$ cat src/rtl/logic_box_cluster_if.sv
// Channel and configuration-scan bundle for one logic box cluster tile.
// The master side drives channel wires and the scan inputs; the slave side is the cluster.
interface logic_box_cluster_if #(
    parameter int W = 4,
    parameter int N = 2
);
    logic [W-1:0] left_in;
    logic [W-1:0] right_in;
    logic [W-1:0] up_in;
    logic [W-1:0] down_in;
    logic         cfg_en;
    logic         cfg_din;
    logic         cfg_load;
    logic         cfg_dout;
    logic         cfg_ready;
    logic         cfg_err;
    logic [N-1:0] left;
    logic [N-1:0] right;
    logic [N-1:0] up;
    logic [N-1:0] down;

    modport master (
        output left_in, right_in, up_in, down_in,
        output cfg_en, cfg_din, cfg_load,
        input  cfg_dout, cfg_ready, cfg_err,
        input  left, right, up, down
    );

    modport slave (
        input  left_in, right_in, up_in, down_in,
        input  cfg_en, cfg_din, cfg_load,
        output cfg_dout, cfg_ready, cfg_err,
        output left, right, up, down
    );
endinterface

$ cat src/rtl/logic_box_cluster.sv
// Cluster of N K-input BLEs with serial shadow configuration and atomic commit.
// Optional macro LOGIC_BOX_FF_CE_EN adds a clock enable (ce) on the BLE flip-flops.
module logic_box_cluster #(
    parameter int K = 4,
    parameter int N = 2,
    parameter int W = 4
) (
    input logic clk,
    input logic reset,
`ifdef LOGIC_BOX_FF_CE_EN
    input logic ce,
`endif
    logic_box_cluster_if.slave bus
);
    localparam int SELW     = $clog2(4*W + N);
    localparam int LUTW     = 1 << K;
    localparam int BLEW     = K*SELW + LUTW + 1 + 4;
    localparam int CFG_BITS = N*BLEW;
    localparam int CNTW     = $clog2(CFG_BITS + 1);
    localparam int NPAD     = 1 << SELW;

    typedef enum logic [1:0] {IDLE, SHIFT, FULL} state_t;

    state_t                state, state_n;
    logic [CNTW-1:0]       count, count_n;
    logic [CFG_BITS-1:0]   shadow, shadow_n;
    logic [CFG_BITS-1:0]   active, active_n;
    logic                  err_q, err_n;
    logic [N-1:0]          ble_q;

    logic [NPAD-1:0]                src;
    logic [N-1:0][K-1:0][SELW-1:0]  sel;
    logic [N-1:0][K-1:0]            addr;
    logic [N-1:0][LUTW-1:0]         lut;
    logic [N-1:0]                   f, bo;
    logic [N-1:0]                   o_l, o_r, o_u, o_d;

    // Config state, counter, shadow, active and sticky error registers.
    always_ff @(posedge clk or negedge reset) begin
        if (!reset) begin
            state  <= IDLE;
            count  <= '0;
            shadow <= '0;
            active <= '0;
            err_q  <= 1'b0;
        end else begin
            state  <= state_n;
            count  <= count_n;
            shadow <= shadow_n;
            active <= active_n;
            err_q  <= err_n;
        end
    end

    // Scan FSM: shift, wrap when full, commit only from FULL without a shift.
    always_comb begin
        state_n  = state;
        count_n  = count;
        shadow_n = shadow;
        active_n = active;
        err_n    = err_q;
        if (bus.cfg_load && (state != FULL || bus.cfg_en))
            err_n = 1'b1;
        unique case (state)
            IDLE, SHIFT: begin
                if (bus.cfg_en) begin
                    shadow_n = {bus.cfg_din, shadow[CFG_BITS-1:1]};
                    count_n  = count + CNTW'(1);
                    state_n  = (count_n == CNTW'(CFG_BITS)) ? FULL : SHIFT;
                end
            end
            FULL: begin
                if (bus.cfg_en) begin
                    shadow_n = {bus.cfg_din, shadow[CFG_BITS-1:1]};
                    count_n  = CNTW'(1);
                    state_n  = (CFG_BITS == 1) ? FULL : SHIFT;
                end else if (bus.cfg_load) begin
                    active_n = shadow;
                    count_n  = '0;
                    state_n  = IDLE;
                end
            end
            default: state_n = IDLE;
        endcase
    end

    // Sources past 4W+N are zero padding, so any select value is safe.
    assign src = NPAD'({ble_q, bus.down_in, bus.up_in,
                        bus.right_in, bus.left_in});

    // Per-BLE routing, LUT lookup, output mux and direction gating.
    always_comb begin
        sel  = '0;
        addr = '0;
        lut  = '0;
        f    = '0;
        bo   = '0;
        o_l  = '0;
        o_r  = '0;
        o_u  = '0;
        o_d  = '0;
        for (int i = 0; i < N; i++) begin
            for (int j = 0; j < K; j++) begin
                sel[i][j]  = active[BLEW*i + SELW*j +: SELW];
                addr[i][j] = src[sel[i][j]];
            end
            lut[i] = active[BLEW*i + K*SELW +: LUTW];
            f[i]   = lut[i][addr[i]];
            bo[i]  = active[BLEW*i + K*SELW + LUTW] ? ble_q[i] : f[i];
            o_l[i] = bo[i] & active[BLEW*i + BLEW - 4];
            o_r[i] = bo[i] & active[BLEW*i + BLEW - 3];
            o_u[i] = bo[i] & active[BLEW*i + BLEW - 2];
            o_d[i] = bo[i] & active[BLEW*i + BLEW - 1];
        end
    end

    // BLE flip-flops; feedback only ever comes from these registers.
    always_ff @(posedge clk or negedge reset) begin
        if (!reset) begin
            ble_q <= '0;
        end else begin
`ifdef LOGIC_BOX_FF_CE_EN
            if (ce)
                ble_q <= f;
`else
            ble_q <= f;
`endif
        end
    end

    assign bus.left      = o_l;
    assign bus.right     = o_r;
    assign bus.up        = o_u;
    assign bus.down      = o_d;
    assign bus.cfg_dout  = shadow[0];
    assign bus.cfg_ready = (state == FULL);
    assign bus.cfg_err   = err_q;
endmodule

$ cat src/flat_wrapper.sv
// flat-port wrapper written by rule: the top's interface ports become plain ports
module logic_box_cluster_flat 
#(
    parameter int K = 4,
    parameter int N = 2,
    parameter int W = 4
)
  (clk, reset, bus_left_in, bus_right_in, bus_up_in, bus_down_in, bus_cfg_en, bus_cfg_din, bus_cfg_load, bus_cfg_dout, bus_cfg_ready, bus_cfg_err, bus_left, bus_right, bus_up, bus_down);
  logic_box_cluster_if #(.W(W), .N(N)) bus_i ();
  input logic clk;
  input logic reset;
  input wire logic [$bits(bus_i.left_in)-1:0] bus_left_in;
  input wire logic [$bits(bus_i.right_in)-1:0] bus_right_in;
  input wire logic [$bits(bus_i.up_in)-1:0] bus_up_in;
  input wire logic [$bits(bus_i.down_in)-1:0] bus_down_in;
  input wire logic [$bits(bus_i.cfg_en)-1:0] bus_cfg_en;
  input wire logic [$bits(bus_i.cfg_din)-1:0] bus_cfg_din;
  input wire logic [$bits(bus_i.cfg_load)-1:0] bus_cfg_load;
  output wire logic [$bits(bus_i.cfg_dout)-1:0] bus_cfg_dout;
  output wire logic [$bits(bus_i.cfg_ready)-1:0] bus_cfg_ready;
  output wire logic [$bits(bus_i.cfg_err)-1:0] bus_cfg_err;
  output wire logic [$bits(bus_i.left)-1:0] bus_left;
  output wire logic [$bits(bus_i.right)-1:0] bus_right;
  output wire logic [$bits(bus_i.up)-1:0] bus_up;
  output wire logic [$bits(bus_i.down)-1:0] bus_down;
  assign bus_i.left_in = bus_left_in;
  assign bus_i.right_in = bus_right_in;
  assign bus_i.up_in = bus_up_in;
  assign bus_i.down_in = bus_down_in;
  assign bus_i.cfg_en = bus_cfg_en;
  assign bus_i.cfg_din = bus_cfg_din;
  assign bus_i.cfg_load = bus_cfg_load;
  assign bus_cfg_dout = bus_i.cfg_dout;
  assign bus_cfg_ready = bus_i.cfg_ready;
  assign bus_cfg_err = bus_i.cfg_err;
  assign bus_left = bus_i.left;
  assign bus_right = bus_i.right;
  assign bus_up = bus_i.up;
  assign bus_down = bus_i.down;
  logic_box_cluster #(.K(K), .N(N), .W(W)) u_core (.clk(clk), .reset(reset), .bus(bus_i));
endmodule
$ cat config.mk
export PLATFORM = asap7
export DESIGN_NAME = logic_box_cluster_flat
export DESIGN_NICKNAME = d
export VERILOG_FILES = /design/src/rtl/logic_box_cluster_if.sv /design/src/rtl/logic_box_cluster.sv /design/src/flat_wrapper.sv
export SDC_FILE = /design/constraint.sdc
export NUM_CORES = 1
export LEC_CHECK = 0
export BUFFER_PORTS_ARGS = -buffer_cell BUFx3_ASAP7_75t_R
export CAP_MARGIN = 25
export CORE_UTILIZATION = 60
export CORNER = TC
export CTS_BUF_LIST = BUFx8_ASAP7_75t_R BUFx16f_ASAP7_75t_R
export DETAILED_ROUTE_END_ITERATION = 6
export PLACE_DENSITY = 0.82
export SLEW_MARGIN = 25
export SYNTH_ARGS = -nofsm -noshare
export SYNTH_HDL_FRONTEND = slang
export SYNTH_SLANG_ARGS = --single-unit
$ cat constraint.sdc
# times in ps, capacitances in fF
create_clock -name clk -period 970 [get_ports clk]
set_input_delay 145.5 -clock clk [delete_from_list [all_inputs] [get_ports clk]]
set_output_delay 145.5 -clock clk [all_outputs]
set_load 2 [all_outputs]
Word-level counts from Yosys, hierarchy flattened:

Cells that the tools add are included.

* bits in registers: 176
* bits of input ports: 21
* output and inout port bits: 11
* word-level logic and storage cells: 73

* add/sub/neg operators: 1
* order comparisons: 10
* equal/unequal tests: 6
* mux-type cells: 31
* bitwise operators: 9
* reduce and logical (&&, ||, !) cells: 10

Operator list (count)
* 5-bit by 6-bit < comparator with 1-bit output, second input constant: 8
* 1-bit binary-select mux with 5-bit select: 8
* 7-bit 2-to-1 mux: 3
* 7-bit one-hot mux with 2 select lines: 1
* 1-bit 2-to-1 mux: 12
* 4-bit by 5-bit < comparator with 1-bit output, second input constant: 2
* 1-bit bitwise AND: 8
* 1-bit binary-select mux with 4-bit select: 2
* 2-bit 2-to-1 mux: 4
* 7-bit by 1-bit adder with 7-bit output, second input constant: 1
* 7-bit == test, second input constant: 1
* 3-bit AND reduction: 2
* 2-bit inequality test, second input constant: 2
* 2-bit one-hot mux with 2 select lines: 1
* 2-bit AND reduction: 2
* 3-bit inequality test, second input constant: 1
* 3-bit OR reduction: 1
* 2-bit by 1-bit == test with 1-bit output, second input constant: 1
* 2-bit == test, second input constant: 1
* 2-bit zero test: 1
* 2-bit nonzero test: 1
* 2-bit OR reduction: 1
* 1-bit logical AND: 1
* 1-bit logical OR: 1
* 1-bit NOT: 1

Depth between registers and ports, before layout:

Gate-level depths: netlist of run 1.

* depth in word-level cells: 6
* gate-level depth with buffers: 10
* gate-level depth less buffers: 8

Least setup slack after synthesis of run 1:

OpenSTA, ideal clock, no wires.

* kind: input-to-output
* start point: input bus_down_in[2]
* end point: output bus_down[0]
* arrival: 435.3 ps
* required time: 824.5 ps
* setup slack: 389.2 ps
* cell stages on the path: 9
* buffers on the path: 1
* cell sequence: BUFx3 -> NAND2x1 -> OA211x2 -> OR3x1 -> OR3x1 -> OA211x2 -> AO33x2 -> OR4x1 -> AND4x2

* longest elaborated chain between the ends: 6
* elaborated cells on any way between the ends: 12
* classes of those cells: 11 x mux; 1 x bitwise

Ends and longest elaborated chain
* start: declaration: line flat_wrapper.sv:15 `input wire logic [$bits(bus_i.down_in)-1:0] bus_down_in;`
* 1-bit binary-select mux with 5-bit select: line logic_box_cluster.sv:105 `addr[i][j] = src[sel[i][j]];`
* 1-bit 2-to-1 mux (implied by the code): line logic_box_cluster.sv:105
* 1-bit binary-select mux with 4-bit select *: line logic_box_cluster.sv:108 `f[i] = lut[i][addr[i]];`
* 1-bit 2-to-1 mux (implied by the code) *: line logic_box_cluster.sv:108
* 1-bit 2-to-1 mux *: line logic_box_cluster.sv:109 `bo[i] = active[BLEW*i + K*SELW + LUTW] ? ble_q[i] : f[i];`
* 1-bit bitwise AND *: line logic_box_cluster.sv:113 `o_d[i] = bo[i] & active[BLEW*i + BLEW - 1];`
* end: declaration: line flat_wrapper.sv:25 `output wire logic [$bits(bus_i.down)-1:0] bus_down;`

Every way passes the cells marked *; elsewhere a longest branch is shown, timed or not. The select of a mux whose other input is x is not followed.

Final worst setup path of run 1:

* start point: register u_core.active[0]
* end point: output bus_down[0]

* longest elaborated chain between the ends: 6

Ends and longest elaborated chain
* start: declaration: line logic_box_cluster.sv:27 `logic [CFG_BITS-1:0] active, active_n;`
* start signal: assignment: line logic_box_cluster.sv:50 `active <= active_n;`
* 1-bit binary-select mux with 5-bit select: line logic_box_cluster.sv:105
* 1-bit 2-to-1 mux (implied by the code): line logic_box_cluster.sv:105
* 1-bit binary-select mux with 4-bit select: line logic_box_cluster.sv:108
* 1-bit 2-to-1 mux (implied by the code): line logic_box_cluster.sv:108
* 1-bit 2-to-1 mux: line logic_box_cluster.sv:109
* 1-bit bitwise AND: line logic_box_cluster.sv:113

Every way passes these cells. The select of a mux whose other input is x is not followed.

==> metrics.csv, run 1 <==
metric,value,unit
outcome,"finished, final reports clean",
dieHeight,17.6,um
register_area,66.7,um2
slew-limit-headroom,25.2,%
syn_inst,1011,
place_area,155,um2
post-cts-setup-buffer-count,0,
grt_pass1_vias,8689,
ant_nets,0,
nets,1203,
wirelength_m2,997,um
synthesis.area,147,um2
slew_viol_final,0,
multi_input_area,70.4,um2
grt_setup_unrepaired,false,
cts_root_buf,BUFx8,
cts_resized,0,
antennaDiodeCount,0,
cts_tree,built,
tightest_slew,239,ps
setup.worst_path.class,register to output pin,
finish.utilization,68.2,%
grt-ovfl-total,0,
hold_buffers,0,
fmax,1.49,GHz
clockBufferDepth,2,
nFillCells,1220,
worst_path_dominant_cell_family,compound AO/OA/AOI/OAI gates,
crit_slowest_cell,DFFASRHQNx1,
clk_pin_slew,14,ps
critPathBufInv,1,
power_leakage,126,nW
synthArstFlopShare,100,%
ys_warn_count,1,
period_share,69.1,%
critPathCaptureType,output pin,
max_cap_violations,0,
crit_top_cell,OA211x2,
holdWs,57.3,ps
critPathLaunchType,register,
via_per_inst,7.49,
core.rowCount,57,
powerDensity,3160,nW/um2
period_needed,670,ps
synth.most_common_cell,DFFASRHQNx1,
cts_sinks,176,
cp_max_fo,19,
ys_top_cells_by_count,"DFFASRHQNx1, AND2x2, AOI21x1",
dieWidth,17.6,um
totalWireLength,2690,um
coreArea,239,um2
wl_per_cell,2.06,um
syn_area_per_cell,0.145,um2
cts-htree-levels,4,
crit_chain,NAND2x1 -> OA211x2 -> AOI221x1 -> AO21x1 -> OA211x2 -> AO33x2 -> OR4x1 -> AND4x2 -> BUFx3,
min_path_type,register to register,
fin_skew,8.51,ps
vias,9798,
area_growth,11.4,%
post-route-drc-count,0,
finalSetupTns,0,ps
ir_worst_vdd,0.00149,V
grt_use_total,10.7,%
drt_iter0_drc,241,
ios,32,
synth_top_cell_by_area,DFFASRHQNx1,
ys_seq_area_share,45.5,%
cts_buffers,17,
gp_congestion,0.560,
synth-main-ff-cell,DFFASRHQNx1,
wl_m3,1370,um
die_area,311,um2
drt-pass1-iter-count,4,
placement.io_buffers,31,
drive_gt1_share,28.8,%
dp.final_hpwl,1790,um
cp.required,825,ps
arrival,525,ps
grt_pass1_wl,4330,um
setup_viol,0,
max_stage_delay,122,ps
ys_types,36,
power.total,0.000517,W
synth_top_cell_area_share,45.5,%
hold_viol_final,0,
clk_latency,84,ps
synth_area_leaders,"DFFASRHQNx1, AOI21x1, AND2x2",
m4WireLength,303,um
final_design_area_no_fill,163,um2
synth-seq-cells,176,
grt_max_degree,120,
start_util,61.2,%
## layout by cell type (no fill, tap or decap), types with 3 or more instances in the layout
| master | n |
|---|---|
| OAI21x1 | 18 |
| OR4x1 | 11 |
| AO33x2 | 6 |
| AO32x1 | 4 |
| BUFx8 | 4 |
| AOI21x1 | 120 |
| AO22x1 | 5 |
| AO21x1 | 40 |
| AND4x2 | 8 |
| AOI22x1 | 4 |
| NOR3x1 | 3 |
| DFFASRHQNx1 | 176 |
| OR2x2 | 4 |
| OA211x2 | 46 |
| TIEHIx1 | 176 |
| BUFx16f | 18 |
| AND3x1 | 4 |
| AOI211x1 | 8 |
| AND4x1 | 12 |
| OR3x1 | 31 |
| INVx1 | 84 |
| OA21x2 | 60 |
| NAND2x1 | 106 |
| AND2x2 | 140 |
| BUFx3 | 34 |
| NOR2x1 | 41 |
## final cells by class
class	count	area share, %
Tap cell	114	2.04
Timing Repair Buffer	39	2.64
Clock inverter	12	0.875
Sequential cell	176	40.8
Multi-Input combinational cell	690	43.1
Inverter	82	2.20
Clock buffer	20	3.57
Tie cell	176	4.71
## final timing paths
check	startpoint	to	cells past startpoint	slack, ps
worst max-delay path	u_core.active[0]$_DFFE_PN0P_	bus_down[0]	9	300
worst min-delay path	u_core.shadow[29]$_DFFE_PN0P_	u_core.active[29]$_DFFE_PN0P_	1	57
worst max register to register	u_core.active[46]$_DFFE_PN0P_	u_core.ble_q[1]$_DFF_PN0_	8	554
worst min register to register	u_core.shadow[29]$_DFFE_PN0P_	u_core.active[29]$_DFFE_PN0P_	1	57
max in group asynchronous	reset	u_core.active[47]$_DFFE_PN0P_	3	723
min in group asynchronous	reset	u_core.shadow[18]$_DFFE_PN0P_	1	67
## cells by family (layout without fill, tap and decap cells)
kind of cell / count (synthesis) / count (layout) / share of synthesized area, %
compound gates: 324 / 324 / 25.4
xor+xnor: 2 / 2 / 0.219
buf+inv: 144 / 153 / 6.42
flops: 176 / 176 / 45.5
other cells: 1 / 176 / 0.0298
simple gates: 364 / 364 / 22.4
## state kept, by name, indices dropped and copies added, names as in the netlist
signal / flops
u_core.active: 82
u_core.shadow: 82
u_core.count: 7
u_core.ble_q: 2
u_core.state: 2
u_core.bus.cfg_err: 1
## stage by stage
step	std cells	worst slack (ps)
after global routing	1309	278
after CTS	1306	304
final	1309	300
after floorplan	1186	389
after global placement	1274	345
after detailed placement	1274	341
## per-layer routing
layer	share of wire [%]	vias to the layer above	global-route usage, %
M6	0	0	0
M3	51	586	20.7
M4	11	32	2.28
M2	37	5572	28.2
M5	1.0	0	1.79
M7	0	-	0
M1	-	3608	-
## where the power goes
group	switching [W]	leakage, nW	total [W]	internal [W]
sequential	0.0000159	33.7	0.000210	0.000194
combinational	0.0000435	82.2	0.0000803	0.0000367
clock	0.0000939	10.3	0.000226	0.000132
(Power assumes the default switching activity.)
==> run 2, diff against run 1 <==
- CORE_UTILIZATION: 60 -> 57
- clock period: 970 -> 550 ps (I/O delays scaled with it)
==> run 2 against run 1 <==
Compared with the run above:
- total power is 78% higher
- global-route usage decreased by 0.25 points
- final area up 2.3%
- clock skew shrank 1.9 ps
- wire length rose by 1.6%
- sequential share of layout area shrank 0.91 points
- die area increased by 4.7%
==> metrics.csv, run 2 (synthesis results as in run 1) <==
metric,value,unit,change
crit_top_cell,OA211x2,,
clk_pin_slew,15,ps,about the same
max_stage_delay,59,ps,-63 ps
critPathLaunchType,register,,
fin_ws,3.94,ps,-296 ps
start_util,57.6,%,-3.7 points
clockBufferDepth,2,,unchanged
p_seq_share,39.9,%,-0.8 points
worst_path_dominant_cell_family,compound AO/OA/AOI/OAI gates,,
fin_skew,6.65,ps,-1.86 ps
max_cap_violations,0,,unchanged
slew-limit-headroom,31.5,%,+6.3 points
post-route-drc-count,0,,unchanged
cts_tree,built,,
power_leakage,133,nW,+5.8%
core.rowCount,59,,+3.5%
drt_iter0_drc,225,,-6.6%
grt_pass1_vias,8913,,+2.6%
outcome,"finished, final reports clean",,
hold_viol_final,0,,unchanged
dp.final_hpwl,1820,um,+1.7%
cts_sinks,176,,unchanged
worstSetupPathDepth,10,,+1
final_cell_mix,"DFFASRHQNx1, TIEHIx1, AND2x2",,
dieHeight,18.0,um,+2.3%
setup.worst_path.class,register to output pin,,
slew_viol_final,0,,unchanged
setup_viol,0,,unchanged
arrival,464,ps,-61 ps
critPathCaptureType,output pin,,
cp_max_fo,19,,unchanged
wl_per_cell,2.03,um,-1.5%
pre_cts_slack,48.5,ps,-293 ps
ant_nets,0,,unchanged
gp_congestion,0.544,,-3.0%
place_area,156,um2,+0.87%
grt_pass1_wl,4450,um,+2.8%
coreArea,255,um2,+6.4%
final_design_area_no_fill,167,um2,+2.3%
nets,1240,,+3.1%
tightest_slew,219,ps,-20.1 ps
powerDensity,5510,nW/um2,+74%
period_needed,546,ps,
rr_endpoint,u_core.active[10]$_DFFE_PN0P_,,
crit_chain,BUFx4f -> NAND2x1 -> OA211x2 -> AOI221x1 -> AO21x2 -> OA211x2 -> AO33x2 -> OR4x1 -> AND4x2 -> BUFx3,,
hold_buffers,0,,unchanged
ios,32,,unchanged
placement.io_buffers,31,,unchanged
final_cells,1350,,+3.1%
p_int,0.000649,W,+78%
min_path_type,primary input to asynchronous set/reset pin,,
totalWireLength,2740,um,+1.6%
dp.cells,1288,,+1.1%
drive_gt1_share,31.2,%,+2.4 points
pwr-share-comb,17.0,%,+1.5 points
swShare,29.5,%,-0.21 points
crit_slowest_cell,DFFASRHQNx1,,
grt_setup_unrepaired,true,,
area_growth,14.0,%,
cts_buffers,17,,unchanged
drt-pass1-iter-count,4,,unchanged
cts-htree-levels,4,,unchanged
critPathBufInv,2,,+1
clk_latency,79,ps,-5 ps
top_regs,"u_core.active (82), u_core.shadow (82), u_core.count (7)",,
grt-ovfl-total,0,,unchanged
p_switching,0.000271,W,+77%
power.total,0.000920,W,+78%
ir_worst_vdd,0.00282,V,+89%
vias,9956,,+1.6%
reg2reg_from,u_core.state[0]$_DFFE_PN0P_,,
via_per_inst,7.37,,-1.5%
clkPwrFrac,43.2,%,-0.6 points
grt_use_total,10.5,%,-0.25 points
dieWidth,18.0,um,+2.3%
cp.required,468,ps,-357 ps
antennaDiodeCount,0,,unchanged
die_area,325,um2,+4.7%
r2r_slack,180,ps,-374 ps
grt_max_degree,103,,-14%
r2r_cells,6,,-2
cts_root_buf,BUFx8,,
period_share,99.3,%,
fmax,1.83,GHz,
-- run 2: cell count changes in the layout (fill, tap and decap cells not counted), sizes merged --
| cell | delta |
|---|---|
| BUF | +37 |
| CKINVDC | -1 |
| INV | +1 |
-- run 2: power groups by stage --
stage	Combinational (W)	Sequential, W	Clock (W)
finish	0.000156	0.000367	0.000397
global route	0.000164	0.000368	0.000411
CTS	0.000151	0.000367	0.000400
detailed placement	0.000144	0.000376	0
global placement	0.000142	0.000375	0
floorplan	0.000120	0.000370	0
-- run 2: stage by stage --
stage / setup TNS (ps) / utilization [%] / hold WS [ps]
floorplan: 0 / - / 61.0
global placement: 0 / 61.4 / 62.9
detailed placement: 0 / 61.4 / 63.4
CTS: 0 / 65.0 / 19.4
global route: -54.9 / 65.6 / 13.9
finish: 0 / 65.6 / 12.7
-- run 2: worst max path at each step --
| stage | from | to |
|---|---|---|
| 4_1_cts | u_core.active[12]$_DFFE_PN0P_ | bus_down[0] |
| 5_1_grt | u_core.active[41]$_DFFE_PN0P_ | bus_down[1] |
| 3_3_place_gp | bus_down_in[3] | bus_up[0] |
| 3_5_place_dp | bus_down_in[3] | bus_down[0] |
| 6_report | u_core.active[41]$_DFFE_PN0P_ | bus_down[1] |
| 2_1_floorplan | bus_down_in[2] | bus_down[0] |
-- run 2: area by class of cell --
class                   count  area (um2)
fillers                  1283        87.6
multi-input cells         690        70.5
flip-flops and latches    176        66.7
repair buffers             76        8.08
tie cells                 176        7.70
clock buffers              20        5.83
inverters                  82        3.59
well taps                 118        3.44
clock inverters            12        1.24
-- run 2: routing by layer --
metal / global-route usage, % / share of wire [%] / routed length (um)
M2: 26.8 / 36 / 995
M3: 20.5 / 50 / 1370
M4: 2.67 / 12 / 337
M5: 1.76 / 1.2 / 32
M6: 0 / 0 / 0
M7: 0 / 0 / 0
-- run 2: timing repair --
item / 4_1_cts / 5_1_grt
gates cloned: 1 / 1
gates resized for setup: 11 / 13
pin swaps: 5 / 24
setup buffers: 18 / 10
setup endpoints to repair: 8 / 8
==> run 3, diff against run 2 <==
- CTS_BUF_LIST: BUFx8_ASAP7_75t_R BUFx16f_ASAP7_75t_R -> unset
==> run 3 against run 2 <==
Compared with the run above:
- the run now ends with setup timing unresolved
- die area unchanged
- flip-flop and latch count did not move
- count of clock-buffer cells in the layout grew 2
- non-clock buffer count increased by 3
- utilization fell by 0.65 points
- largest cell class unchanged
==> metrics.csv, run 3 (synthesis results as in run 1) <==
metric,value,unit,change
outcome,finished with violations,,
violations,setup timing,,
grt_pass1_wl,4430,um,-0.40%
cts_buffers,17,,unchanged
period_share,100,%,+1.2 points
arrival,470,ps,+6 ps
via_per_inst,7.35,,-0.31%
final_cell_mix,"DFFASRHQNx1, TIEHIx1, AND2x2",,
swShare,30.8,%,+1.3 points
drt-pass1-iter-count,4,,unchanged
slew_viol_final,0,,unchanged
ant_nets,0,,unchanged
grt_pass1_vias,8938,,+0.28%
p_int,0.000573,W,-12%
p_switching,0.000255,W,-6.0%
grt_use_total,10.3,%,-0.15 points
period_needed,552,ps,+6.38 ps
cts_sinks,176,,unchanged
cts_tree,built,,
setup.worst_path.class,register to output pin,,
fin_ws,-2.45,ps,-6.38 ps
vias,9947,,-0.090%
finalSetupTns,-13.7,ps,-13.7 ps
placement.io_buffers,31,,unchanged
totalWireLength,2710,um,-1.1%
cp_max_fo,4,,-15
nets,1243,,+0.24%
ir_worst_vdd,0.00233,V,-17%
pwr-share-comb,18.9,%,+1.9 points
drive_gt1_share,31.7,%,+0.49 points
dieWidth,18.0,um,unchanged
coreArea,255,um2,unchanged
clockBufferDepth,2,,unchanged
setup_viol,8,,+8
antennaDiodeCount,0,,unchanged
grt_max_degree,103,,unchanged
critPathLaunchType,register,,
hold_viol_final,0,,unchanged
wl_per_cell,2.00,um,-1.4%
p_seq_share,44.2,%,+4.3 points
gp_congestion,0.544,,unchanged
grt-ovfl-total,0,,unchanged
core.rowCount,59,,unchanged
start_util,57.6,%,unchanged
ios,32,,unchanged
min_path_type,primary input to asynchronous set/reset pin,,
cts-htree-levels,4,,unchanged
critPathCaptureType,output pin,,
dp.final_hpwl,1820,um,unchanged
cts_root_buf,BUFx4,,
clkPwrFrac,37.0,%,-6.2 points
slew-limit-headroom,30.4,%,-1.1 points
fmax,1.81,GHz,-1.2%
post-route-drc-count,0,,unchanged
pre_cts_slack,48.5,ps,unchanged
clk_latency,89,ps,+10 ps
clk_pin_slew,20,ps,+5 ps
grt_setup_unrepaired,true,,
fin_skew,9.11,ps,+2.46 ps
tightest_slew,223,ps,+3.44 ps
top_regs,"u_core.active (82), u_core.shadow (82), u_core.count (7)",,
cp.required,468,ps,about the same
holdWs,0.125,ps,-12.6 ps
area_growth,12.9,%,
finish.utilization,65.0,%,-0.65 points
die_area,325,um2,unchanged
dieHeight,18.0,um,unchanged
powerDensity,5000,nW/um2,-9.1%
drt_iter0_drc,229,,+1.8%
max_cap_violations,0,,unchanged
power_leakage,130,nW,-2.3%
==> run 3: cell count changes in the layout (fill, tap and decap cells not counted), sizes merged <==
cell  previous run  this run
BUF             96       101
INV             93        91
==> run 3: final cells by class <==
class | instances | area (um2)
flip-flops and latches | 176 | 66.7
inverters | 82 | 3.60
well taps | 118 | 3.44
clock inverters | 10 | 1.15
repair buffers | 79 | 8.28
fillers | 1300 | 89.2
multi-input cells | 690 | 70.5
tie cells | 176 | 7.70
clock buffers | 22 | 4.04
==> run 3: power groups by stage <==
| stage | Sequential, W | Clock, W | Combinational (W) |
|---|---|---|---|
| 2_1_floorplan | 0.000370 | 0 | 0.000120 |
| 5_1_grt | 0.000367 | 0.000318 | 0.000164 |
| 3_5_place_dp | 0.000376 | 0 | 0.000144 |
| 3_3_place_gp | 0.000375 | 0 | 0.000142 |
| 6_report | 0.000365 | 0.000306 | 0.000156 |
| 4_1_cts | 0.000365 | 0.000307 | 0.000154 |
==> run 3: worst max-delay path: stages (launching register included) <==
cell         delay, ps
DFFASRHQNx1         69
BUFx3               29
NAND2x1              9
OA211x2             35
OR3x1               32
OA22x2              33
OA211x2             39
AO33x2              41
OR4x1               50
AND4x2              28
BUFx6f              17
==> run 3: final timing paths <==
kind	end	depth (start not counted)	slack [ps]	from
hold / removal	u_core.shadow[18]$_DFFE_PN0P_	1	0.1	reset
setup reg to reg	u_core.ble_q[0]$_DFF_PN0_	9	193	u_core.active[5]$_DFFE_PN0P_
max in group asynchronous	u_core.active[49]$_DFFE_PN0P_	2	389	reset
hold reg to reg	u_core.active[26]$_DFFE_PN0P_	1	58	u_core.shadow[26]$_DFFE_PN0P_
setup / recovery	bus_left[0]	10	-2	u_core.active[10]$_DFFE_PN0P_
min in group clk	u_core.shadow[81]$_DFFE_PN0P_	2	15	bus_cfg_din
==> run 3: metrics by stage <==
step	instance area, um2	total power, W	std cells
after floorplan	154	0.000490	1186
after global placement	156	0.000517	1288
after detailed placement	156	0.000519	1288
after CTS	165	0.000826	1352
after global routing	165	0.000849	1353
final	165	0.000828	1353
==> run 3: routing by layer <==
layer,wire length [um],part of all wire [%],GRT usage [%],vias up
M7,0,0,0,-
M6,0,0,0,0
M5,19,0.70,1.30,0
M4,333,12,2.78,28
M3,1350,50,20.1,623
M2,1000,37,26.7,5608
M1,-,-,-,3688
==> run 3: timing repair <==
item,in CTS,in global routing
resized for setup,14,11
setup endpoints to repair,8,8
cloned,1,1
setup buffers,31,0
hold buffers,0,0
pin swaps,13,19
